**src/rtl/issue_stage_pkg.sv**
```systemverilog
// issue_stage_pkg: shared definitions for the issue stage.
//   unit_e   - functional-unit encoding carried with each decoded instruction
//   ROW_WB   - scoreboard stage vector of a value that is in writeback and
//              can therefore be forwarded instead of stalling
//   is_claim - true when an instruction must reserve its destination register
package issue_stage_pkg;

  typedef enum logic [1:0] {
    UNIT_AM      = 2'b00,
    UNIT_MEM     = 2'b01,
    UNIT_MULT    = 2'b10,
    UNIT_ILLEGAL = 2'b11
  } unit_e;

  localparam logic [4:0] ROW_WB = 5'b00001;

  // r0 is hardwired, so writing it never needs a scoreboard reservation.
  function automatic logic is_claim(input logic writes_rd, input logic [4:0] rd);
    return writes_rd && (rd != 5'd0);
  endfunction

endpackage

```
**src/rtl/issue_stage_if.sv**
```systemverilog
// issue_stage_if: Decode -> Issue handshake.
//   valid/ready          - instruction offer and acceptance
//   rs, rt, rd           - source and destination register numbers
//   uses_rs, uses_rt     - source operand use flags
//   writes_rd            - instruction writes back to rd
//   unit                 - target functional unit (unit_e encoding)
//   payload              - opaque instruction payload
// master: Decode side; slave: issue stage side.
interface issue_stage_if #(
  parameter int PAYLOAD_W = 32
);
  logic                 valid;
  logic                 ready;
  logic [4:0]           rs;
  logic [4:0]           rt;
  logic [4:0]           rd;
  logic                 uses_rs;
  logic                 uses_rt;
  logic                 writes_rd;
  logic [1:0]           unit;
  logic [PAYLOAD_W-1:0] payload;

  modport master (
    output valid, rs, rt, rd, uses_rs, uses_rt, writes_rd, unit, payload,
    input  ready
  );

  modport slave (
    input  valid, rs, rt, rd, uses_rs, uses_rt, writes_rd, unit, payload,
    output ready
  );
endinterface

```
**src/rtl/issue_stage_operand_ready.sv**
```systemverilog
// operand_ready: combinational RAW check for one source operand.
//   use_src  in  operand is read by the instruction
//   reg_src  in  register number of the operand
//   pending  in  scoreboard pending bit for reg_src
//   row      in  scoreboard stage vector for reg_src
//   ready    out operand value is available (or forwardable) this cycle
module operand_ready
  import issue_stage_pkg::*;
(
  input  logic       use_src,
  input  logic [4:0] reg_src,
  input  logic       pending,
  input  logic [4:0] row,
  output logic       ready
);

  // A producer sitting in writeback is forwarded, so it does not block.
  assign ready = !use_src || (reg_src == 5'd0) || !pending || (row == ROW_WB);

endmodule

```
**src/rtl/issue_stage.sv**
```systemverilog
// issue_stage: single-entry in-order issue stage between Decode and the
// AluMisc, Mem and Mult units. Holds one decoded instruction, checks RAW and
// writeback-collision hazards against the scoreboard, claims the destination
// and sends a registered one-cycle dispatch pulse to the target unit.
//   clock, reset                  clock; synchronous active-low reset
//   id                            Decode handshake (issue_stage_if.slave)
//   iss_ass_addr_a/b              scoreboard read addresses (held rs, rt)
//   iss_ass_pending_a/b, _row_a/b scoreboard read data per operand
//   sb_haz_column                 writeback-collision column for registerunit
//   writeaddr, registerunit,
//   enablewrite                   scoreboard claim port
//   am/mem/mult_ready             unit can accept
//   am/mem/mult_valid             registered dispatch pulses
//   ex_payload, ex_rd             registered payload/destination of last dispatch
//   flush                         discard the held instruction
//   stall_count                   consecutive stall cycles, saturating
//   illegal_unit                  sticky: an instruction targeted unit 11
module issue_stage
  import issue_stage_pkg::*;
#(
  parameter int PAYLOAD_W = 32,
  parameter int CNT_W     = 16
) (
  input  logic                 clock,
  input  logic                 reset,
  issue_stage_if.slave         id,
  output logic [4:0]           iss_ass_addr_a,
  output logic [4:0]           iss_ass_addr_b,
  input  logic                 iss_ass_pending_a,
  input  logic                 iss_ass_pending_b,
  input  logic [4:0]           iss_ass_row_a,
  input  logic [4:0]           iss_ass_row_b,
  input  logic [31:0]          sb_haz_column,
  output logic [4:0]           writeaddr,
  output logic [1:0]           registerunit,
  output logic                 enablewrite,
  input  logic                 am_ready,
  input  logic                 mem_ready,
  input  logic                 mult_ready,
  output logic                 am_valid,
  output logic                 mem_valid,
  output logic                 mult_valid,
  output logic [PAYLOAD_W-1:0] ex_payload,
  output logic [4:0]           ex_rd,
  input  logic                 flush,
  output logic [CNT_W-1:0]     stall_count,
  output logic                 illegal_unit
);

  logic                 hvalid;
  logic [4:0]           h_rs;
  logic [4:0]           h_rt;
  logic [4:0]           h_rd;
  logic                 h_uses_rs;
  logic                 h_uses_rt;
  logic                 h_writes_rd;
  unit_e                h_unit;
  logic [PAYLOAD_W-1:0] h_payload;

  logic opa_ready;
  logic opb_ready;
  logic claim;
  logic struct_haz;
  logic unit_rdy;
  logic live;
  logic issue;
  logic drop_illegal;

  operand_ready u_opa (
    .use_src (h_uses_rs),
    .reg_src (h_rs),
    .pending (iss_ass_pending_a),
    .row     (iss_ass_row_a),
    .ready   (opa_ready)
  );

  operand_ready u_opb (
    .use_src (h_uses_rt),
    .reg_src (h_rt),
    .pending (iss_ass_pending_b),
    .row     (iss_ass_row_b),
    .ready   (opb_ready)
  );

  always_comb begin
    unit_rdy = 1'b0;
    case (h_unit)
      UNIT_AM:   unit_rdy = am_ready;
      UNIT_MEM:  unit_rdy = mem_ready;
      UNIT_MULT: unit_rdy = mult_ready;
      default:   unit_rdy = 1'b0;
    endcase
  end

  assign claim      = is_claim(h_writes_rd, h_rd);
  // Mult has no fixed writeback slot, so its column is never consulted.
  assign struct_haz = claim && (h_unit != UNIT_MULT) && (|sb_haz_column);

  // Gating with reset keeps a held instruction from claiming on the reset edge.
  assign live         = hvalid && reset && !flush;
  assign issue        = live && (h_unit != UNIT_ILLEGAL) && opa_ready && opb_ready
                        && !struct_haz && unit_rdy;
  assign drop_illegal = live && (h_unit == UNIT_ILLEGAL);

  assign id.ready       = !hvalid || flush || issue || drop_illegal;
  assign iss_ass_addr_a = h_rs;
  assign iss_ass_addr_b = h_rt;
  assign writeaddr      = h_rd;
  assign registerunit   = hvalid ? h_unit : UNIT_AM;
  assign enablewrite    = issue && claim;

  always_ff @(posedge clock) begin
    if (!reset) begin
      hvalid <= 1'b0;
    end else if (flush) begin
      hvalid <= 1'b0;
    end else if (id.ready) begin
      hvalid <= id.valid;
    end
  end

  always_ff @(posedge clock) begin
    if (id.ready && id.valid && !flush) begin
      h_rs        <= id.rs;
      h_rt        <= id.rt;
      h_rd        <= id.rd;
      h_uses_rs   <= id.uses_rs;
      h_uses_rt   <= id.uses_rt;
      h_writes_rd <= id.writes_rd;
      h_unit      <= unit_e'(id.unit);
      h_payload   <= id.payload;
    end
  end

  always_ff @(posedge clock) begin
    if (!reset) begin
      am_valid   <= 1'b0;
      mem_valid  <= 1'b0;
      mult_valid <= 1'b0;
      ex_payload <= '0;
      ex_rd      <= '0;
    end else begin
      am_valid   <= issue && (h_unit == UNIT_AM);
      mem_valid  <= issue && (h_unit == UNIT_MEM);
      mult_valid <= issue && (h_unit == UNIT_MULT);
      if (issue) begin
        ex_payload <= h_payload;
        ex_rd      <= h_rd;
      end
    end
  end

  always_ff @(posedge clock) begin
    if (!reset) begin
      stall_count <= '0;
    end else if (!hvalid || issue || flush) begin
      stall_count <= '0;
    end else if (stall_count != {CNT_W{1'b1}}) begin
      stall_count <= stall_count + CNT_W'(1);
    end
  end

  always_ff @(posedge clock) begin
    if (!reset) begin
      illegal_unit <= 1'b0;
    end else if (drop_illegal) begin
      illegal_unit <= 1'b1;
    end
  end

endmodule

```
**src/flat_wrapper.sv**
```systemverilog
// flat-port wrapper written by rule: the top's interface ports become plain ports
module issue_stage_flat import issue_stage_pkg::*;
#(
  parameter int PAYLOAD_W = 32,
  parameter int CNT_W     = 16
)
  (clock, reset, iss_ass_addr_a, iss_ass_addr_b, iss_ass_pending_a, iss_ass_pending_b, iss_ass_row_a, iss_ass_row_b, sb_haz_column, writeaddr, registerunit, enablewrite, am_ready, mem_ready, mult_ready, am_valid, mem_valid, mult_valid, ex_payload, ex_rd, flush, stall_count, illegal_unit, id_valid, id_rs, id_rt, id_rd, id_uses_rs, id_uses_rt, id_writes_rd, id_unit, id_payload, id_ready);
  issue_stage_if #(.PAYLOAD_W(PAYLOAD_W)) id_i ();
  input  logic clock;
  input  logic reset;
  output logic [4:0] iss_ass_addr_a;
  output logic [4:0] iss_ass_addr_b;
  input  logic iss_ass_pending_a;
  input  logic iss_ass_pending_b;
  input  logic [4:0] iss_ass_row_a;
  input  logic [4:0] iss_ass_row_b;
  input  logic [31:0] sb_haz_column;
  output logic [4:0] writeaddr;
  output logic [1:0] registerunit;
  output logic enablewrite;
  input  logic am_ready;
  input  logic mem_ready;
  input  logic mult_ready;
  output logic am_valid;
  output logic mem_valid;
  output logic mult_valid;
  output logic [PAYLOAD_W-1:0] ex_payload;
  output logic [4:0] ex_rd;
  input  logic flush;
  output logic [CNT_W-1:0] stall_count;
  output logic illegal_unit;
  input wire logic [$bits(id_i.valid)-1:0] id_valid;
  input wire logic [$bits(id_i.rs)-1:0] id_rs;
  input wire logic [$bits(id_i.rt)-1:0] id_rt;
  input wire logic [$bits(id_i.rd)-1:0] id_rd;
  input wire logic [$bits(id_i.uses_rs)-1:0] id_uses_rs;
  input wire logic [$bits(id_i.uses_rt)-1:0] id_uses_rt;
  input wire logic [$bits(id_i.writes_rd)-1:0] id_writes_rd;
  input wire logic [$bits(id_i.unit)-1:0] id_unit;
  input wire logic [$bits(id_i.payload)-1:0] id_payload;
  output wire logic [$bits(id_i.ready)-1:0] id_ready;
  assign id_i.valid = id_valid;
  assign id_i.rs = id_rs;
  assign id_i.rt = id_rt;
  assign id_i.rd = id_rd;
  assign id_i.uses_rs = id_uses_rs;
  assign id_i.uses_rt = id_uses_rt;
  assign id_i.writes_rd = id_writes_rd;
  assign id_i.unit = id_unit;
  assign id_i.payload = id_payload;
  assign id_ready = id_i.ready;
  issue_stage #(.PAYLOAD_W(PAYLOAD_W), .CNT_W(CNT_W)) u_core (.clock(clock), .reset(reset), .id(id_i), .iss_ass_addr_a(iss_ass_addr_a), .iss_ass_addr_b(iss_ass_addr_b), .iss_ass_pending_a(iss_ass_pending_a), .iss_ass_pending_b(iss_ass_pending_b), .iss_ass_row_a(iss_ass_row_a), .iss_ass_row_b(iss_ass_row_b), .sb_haz_column(sb_haz_column), .writeaddr(writeaddr), .registerunit(registerunit), .enablewrite(enablewrite), .am_ready(am_ready), .mem_ready(mem_ready), .mult_ready(mult_ready), .am_valid(am_valid), .mem_valid(mem_valid), .mult_valid(mult_valid), .ex_payload(ex_payload), .ex_rd(ex_rd), .flush(flush), .stall_count(stall_count), .illegal_unit(illegal_unit));
endmodule
```
**config.mk**
```make
export PLATFORM = ihp-sg13g2
export DESIGN_NAME = issue_stage_flat
export DESIGN_NICKNAME = d
export VERILOG_FILES = /design/src/rtl/issue_stage_pkg.sv /design/src/rtl/issue_stage_if.sv /design/src/rtl/issue_stage_operand_ready.sv /design/src/rtl/issue_stage.sv /design/src/flat_wrapper.sv
export SDC_FILE = /design/constraint.sdc
export NUM_CORES = 1
export LEC_CHECK = 0
export BUFFER_PORTS_ARGS = -buffer_cell sg13g2_buf_2
export CAP_MARGIN = 20
export CORE_MARGIN = 20
export CORE_UTILIZATION = 47
export DETAILED_ROUTE_END_ITERATION = 10
export PLACE_DENSITY_LB_ADDON = 0.08
export SLEW_MARGIN = 40
export SYNTH_ARGS = -nofsm -noshare
export SYNTH_HDL_FRONTEND = slang
export SYNTH_HIERARCHICAL = 1
export SYNTH_SLANG_ARGS = --single-unit
```
**constraint.sdc**
```tcl
create_clock -name clock -period 1.6 [get_ports clock]
set_clock_uncertainty 0.2 [all_clocks]
set_input_delay 0.16 -clock clock [delete_from_list [all_inputs] [get_ports clock]]
set_output_delay 0.16 -clock clock [all_outputs]
set_load 0.005 [all_outputs]
```
==> Word level (Yosys, flattened, before mapping) <==
Cells that the tools add are included.
{ "totals": {"output_inout_bits": 76, "reg_bits": 110, "input_bits": 103, "wordCells": 70} }
{ "op_classes": {"add_sub_neg": 1, "n_mux": 2, "bitwise_logic": 1, "eq_ne": 8, "n_reduce_logical": 42} }
{ "ops": {"columns": ["operator", "count"], "rows": [
  ["$reduce_or 32->1", 1],
  ["$logic_and 1x1->1", 17],
  ["$add 16x1->16 const B", 1],
  ["$ne 16x16->1 const B", 1],
  ["$logic_or 1x1->1", 11],
  ["$eq 5x1->1 const B", 2],
  ["$logic_not 5->1", 2],
  ["$logic_not 1->1", 7],
  ["$reduce_bool 5->1", 1],
  ["$eq 2x2->1 const B", 2],
  ["$ne 2x2->1 const B", 2],
  ["$reduce_or 2->1", 2],
  ["$pmux 1 s3", 1],
  ["$eq 2x1->1 const B", 1],
  ["$logic_not 2->1", 1],
  ["$mux 2", 1],
  ["$not 1->1", 1]
]} }

==> Depth between registers and ports, before layout <==
{ "depth": {"depth_word": 12, "ltp_mapped": 9, "ltp_nobuf": 6} }

==> By module <==
The synthesis kept the hierarchy.
{ "modules_own_cells": {"columns": ["module", "area_each_um2", "seq_area_each_um2", "n_inst", "cells_per_inst"], "rows": [
  ["issue_stage", 9275.2, 5388.8, 1, 412],
  ["operand_ready", 65.3, 0.0, 2, 5]
]} }

==> Least setup slack after synthesis <==
OpenSTA, ideal clock, no wires.
{ "synth_timing": {"path_type": "register to register", "from": "reg u_core.h_unit[1]", "to": "reg u_core.h_unit[0]", "n_path_buf": 4, "required_time_ns": 1.278, "path_stages_with_launch": 10, "path_slack_ns": 0.028, "period_less_slack_ns": 1.572, "arrival_ns": 1.250, "setup_time_ns": 0.122, "cell_sequence": "dfrbpq_1 > buf_16 > mux2_1 > mux2_1 > nand4_1 > buf_4 > a221oi_1 > buf_8 > buf_16 > mux2_1"} }
{ "synth_via": {"elab_chain_len": 10, "elab_cells_between_ends": 20, "cone_classes": "eq/ne: 5; mux: 1; reduce/logical: 14"} }
{ "synth_rtl": {"columns": ["item", "line", "text"], "rows": [
  ["from (decl)", "issue_stage.sv:57", "unit_e h_unit;"],
  ["from (signal assigned)", "issue_stage.sv:130", "h_unit <= unit_e'(id.unit);"],
  ["$ne 2x2->1 (on tied branches)", "issue_stage.sv:101, issue_stage.sv:97", null],
  ["$logic_and 1x1->1 (on tied branches) (2 in series)", "issue_stage.sv:101, issue_stage.sv:97", null],
  ["$logic_and 1x1->1 / $logic_not 1->1 (equally long branches)", "issue_stage.sv:101, issue_stage.sv:102", null],
  ["$logic_and 1x1->1 (2 in series)", "issue_stage.sv:102", "&& !struct_haz && unit_rdy;"],
  ["$logic_or 1x1->1", "issue_stage.sv:105", "assign id.ready = !hvalid || flush || issue || drop_illegal;"],
  ["$logic_or 1x1->1 (*)", "issue_stage.sv:105", null],
  ["$logic_and 1x1->1 (*) (2 in series)", "issue_stage.sv:123", "if (id.ready && id.valid && !flush) begin"]
]} }
Every way passes the cells marked *; elsewhere a longest branch is shown, timed or not.
A chain may end at the register's enable or synchronous reset.

==> Worst setup path in the final report <==
{ "layout_timing": {"from": "reg u_core.h_rd[3] (netlist: u_core/writeaddr[3])", "to": "out enablewrite"} }
{ "layout_via": {"elab_chain_len": 8} }
{ "layout_rtl": {"columns": ["item", "line", "text"], "rows": [
  ["from (decl)", "issue_stage.sv:53", "logic [4:0] h_rd;"],
  ["from (signal assigned)", "issue_stage.sv:126", "h_rd <= id.rd;"],
  ["$reduce_bool 5->1 (*)", "issue_stage_pkg.sv:19", "return writes_rd && (rd != 5'd0);"],
  ["$logic_and 1x1->1 (*)", "issue_stage_pkg.sv:19", null],
  ["$logic_and 1x1->1 (2 in series)", "issue_stage.sv:97", "assign struct_haz = claim && (h_unit != UNIT_MULT) && (|sb_haz_column);"],
  ["$logic_not 1->1", "issue_stage.sv:102", null],
  ["$logic_and 1x1->1 (2 in series)", "issue_stage.sv:102", null],
  ["$logic_and 1x1->1 (*)", "issue_stage.sv:110", "assign enablewrite = issue && claim;"],
  ["to (decl)", "flat_wrapper.sv:20", "output logic enablewrite;"]
]} }
Marked as above.

==> results by group <==
Die
  – Starting density of the core: between 40% and 50%
  – Ports: approximately 180
  – Die area: 32900 µm²
  – Core footprint: around 19000 µm²
  – Rows: 36
  – Die W: 181 µm
  – TAP cells: 0
  – Die Height: 181 µm

Placement
  – Dpl hpwl: between 15000 and 20000 µm
  – Port bufs: around 180
  – GP Congestion: 0.555
  – Placed cells: approximately 740

Setup path
  – Critical path arrival: 1.38 ns
  – Max incr delay on CP: 0.20 ns
  – CP Cell Sequence: or4_1 > o21ai_1 > buf_1 > a221oi_1 > buf_2 > or2_2 > nor2_2 > buf_2
  – CP Buf/Inv Count: 3
  – Crit-path most repeated cell: buf_2
  – Critical path data required time: approximately 1.2 ns
  – Crit-path leading delay family: simple AND/OR/NAND/NOR gates
  – Crit. End Element: output pin
  – Slowest-stage cell, CP: or4_1
  – Worst setup SP type: flip-flop
  – Crit Path Max Fanout: 3
  – WS Path Type: flip-flop to output pin

STA
  – Fin worst setup slack: -0.138 ns
  – Crit path time final: 1.74 ns
  – Max Slew Vio Count: 0
  – Max-fanout violation count: 1
  – Relative max-transition margin: between 80 and 90%
  – RSZ-0062 raised after global routing: true
  – Fmax: 575 MHz
  – Final Cycle Share: 109%
  – Tightest Pin Transition: 0.319 ns
  – Final setup vio count: 64
  – Final hold violations: 0
  – Min Hold Slack: 0.0436 ns

Run status
  – Outcome: finished with violations
  – Violated checks: fanout limit, setup timing

Routing
  – Mean routed wirelength per cell: 24.3 µm
  – Initial DRC count: 132
  – DRC viols: 0
  – Via/cell ratio: 4.78
  – Routed vias: 3978
  – Antenna viol nets, final: 0
  – TritonRoute pass-1 iters: 4
  – Final WL: 20300 µm

Logic synthesis
  – Synth warnings: 6
  – Post-synthesis cell type count: 32
  – Cell Area, Synth: about 9400 µm²
  – Post-Syn Instances: ~420
  – #FFs+latches synth: 110
  – Area leader, netlist: dfrbpq_1
  – Synth top area share: 57.3%
  – Top cells by area, synth: dfrbpq_1, mux2_1, and2_1, buf_16, a21oi_1
  – Most used DFF post-synth: dfrbpq_1
  – Sequential share of the synthesized area: 57.3%
  – Mean Syn Cell Area: between 20 and 25 µm²

Pwr
  – Switching power total: approximately 1.1 mW
  – Leakage power: 445 nW
  – Total power: 6.96 mW
  – Share of total power in sequential cells: 58.3%
  – Switching portion of total power: 15.2%
  – Clock power frac: between 30% and 40%
  – Pwr/cell area: 498 nW/µm²
  – Combinational share of power: 9.5%
  – Int Pwr: 5.90 mW
  – Max rail drop VDD: 8470 µV

Clock network
  – CTS max path bufs: 2
  – Worst-Skew Late Latency: 0.29 ns
  – CTS tree: done
  – Htree depth: 4
  – Clk root buf: buf_8
  – Num Clock Sinks: 110
  – Number of CTS-inserted buffers: 17
  – Clk slew on worst S/H paths: 0.03 ns

Global route
  – Total grt overflow: 0
  – First-pass GRT wire length: approximately 30000 µm
  – Largest net degree at the start of global routing: 17
  – Gr usage total: 8.11%
  – Initial antenna violation count: 0
  – Number of global-route vias before repair: 4340

Flow run
  – MaxCap Viol Count: 0

Layout
  – Syn-to-layout area delta: 48.7%
  – Fill cell count: approximately 850
  – Core Util, Final: 72.8%
  – Ant diodes: 0
  – Share of layout cells above drive strength 1: 27.4%
  – Nets: roughly 940
  – Final Non-Filler Cells: 833

Hold path
  – Hold Crit Class: input port to flip-flop
cells in the mapped netlist, types with 2 or more instances:
| cell | count |
|---|---|
| nand2_1 | 7 |
| nor4_1 | 10 |
| or4_1 | 3 |
| buf_4 | 2 |
| nor4_2 | 3 |
| and4_1 | 3 |
| o21ai_1 | 5 |
| nor2_2 | 2 |
| xnor2_1 | 6 |
| nor3_1 | 6 |
| or2_1 | 2 |
| nand3_1 | 4 |
| a21oi_1 | 14 |
| inv_1 | 7 |
| and2_1 | 81 |
| buf_2 | 4 |
| buf_16 | 6 |
| nand2b_1 | 7 |
| buf_8 | 4 |
| dfrbpq_1 | 110 |
| a221oi_1 | 2 |
| buf_1 | 10 |
| mux2_1 | 89 |
| nand4_1 | 6 |
| nor2_1 | 17 |
| mux2_2 | 2 |
| nor2b_1 | 5 |
flip-flops by register name (all words and copies together) (netlist names):
signal,flops
u_core/hvalid,1
u_core/mem_valid,1
u_core/ex_rd,5
u_core/stall_count,16
u_core/iss_ass_addr_b,5
u_core/writeaddr,5
u_core/h_writes_rd,1
u_core/illegal_unit,1
u_core/mult_valid,1
u_core/h_payload,32
u_core/h_uses_rs,1
u_core/h_uses_rt,1
u_core/am_valid,1
u_core/iss_ass_addr_a,5
u_core/h_unit,2
u_core/ex_payload,32
stage by stage:
stage	TNS (ns)	cell area (µm²)	worst slack [ns]
2_1_floorplan	0	10200	0.0280
3_3_place_gp	-1.29	12000	-0.0567
3_5_place_dp	-2.22	12000	-0.0830
4_1_cts	-3.12	13800	-0.146
5_1_grt	-14.87	14000	-0.254
6_report	-3.45	14000	-0.138
power by group through the flow:
stage / clock [mW] / combinational, mW / sequential, mW
final: 2.24 / 0.658 / 4.06
after global routing: 2.38 / 0.716 / 4.08
after CTS: 2.29 / 0.641 / 4.06
after detailed placement: 0 / 0.531 / 4.09
after global placement: 0 / 0.517 / 4.09
after floorplan: 0 / 0.331 / 4.08
final cells by class:
class / instances / area [µm²] / share of cell area, %
Timing Repair Buffer: 309 / 3530 / 25.2
Tie cell: 110 / 798 / 5.71
Clock buffer: 17 / 749 / 5.36
Clock inverter: 2 / 10.9 / 0.0779
Inverter: 7 / 38.1 / 0.272
Sequential cell: 110 / 5390 / 38.5
Multi-Input combinational cell: 278 / 3470 / 24.8
per-layer routing:
metal / global-route usage [%] / wire, µm / up-vias
Metal1: - / - / 2248
Metal2: 22.0 / 12400 / 1690
Metal3: 11.5 / 7660 / 40
Metal4: 0.163 / 220 / 0
Metal5: 0 / 0 / -
worst register-to-register path: stages, from the launching register on:
cell and delay, ns:
dfrbpq_1 0.18, or4_1 0.20, o21ai_1 0.15, buf_1 0.11, nor4_1 0.05, a221oi_1 0.22, buf_2 0.20, buf_8 0.12
mux2_1 0.16
repair_timing:
action | in CTS | in global routing
setup buffers | 8 | 10
endpoints found under the setup margin | 48 | 102
pin swaps | 5 | 3
hold endpoints to repair | 53 | 0
gates resized for setup | 10 | 10
hold buffers | 54 | 0
path summary, 6_finish.rpt:
path	start	endpoint	slack (ns)	cells past startpoint
worst min-delay path	flush	u_core/illegal_unit	0.04	6
worst min register to register	u_core/h_payload[25]	u_core/h_payload[25]	0.12	1
worst max register to register	u_core/writeaddr[3]	u_core/h_payload[28]	-0.10	8
worst max-delay path	u_core/writeaddr[3]	enablewrite	-0.14	8
cell families after synthesis:
family,share of synthesized area (%)
AND/OR/NAND/NOR,15.9
flip-flops,57.3
multiplexers,17.6
buffers and inverters,5.77
AO/OA/AOI/OAI,2.26
XOR/XNOR,1.08
other,0.0772
cell usage in the layout, fill, tap and decap left out:
| master | count |
|---|---|
| buf_2 | 183 |
| dfrbpq_1 | 110 |
| tiehi | 110 |
| mux2_1 | 89 |
| and2_1 | 81 |
| dlygate4sd3_1 | 54 |
| buf_1 | 53 |
| buf_16 | 23 |
| nor2_1 | 16 |
| a21oi_1 | 14 |
| buf_8 | 13 |
| nor4_1 | 10 |
| inv_1 | 9 |
| nand2b_1 | 7 |
| nand2_1 | 7 |
| nand4_1 | 6 |
| nor3_1 | 6 |
| xnor2_1 | 6 |
| nor2b_1 | 5 |
| o21ai_1 | 5 |
| nand3_1 | 4 |
| and4_1 | 3 |
| or4_1 | 3 |
| nor2_2 | 3 |
| nor4_2 | 3 |
| a221oi_1 | 2 |
| or2_1 | 2 |
| mux2_2 | 2 |
| or2_2 | 1 |
| nand3b_1 | 1 |
| xor2_1 | 1 |
| a22oi_1 | 1 |
Power figures use the tool's default switching activity.
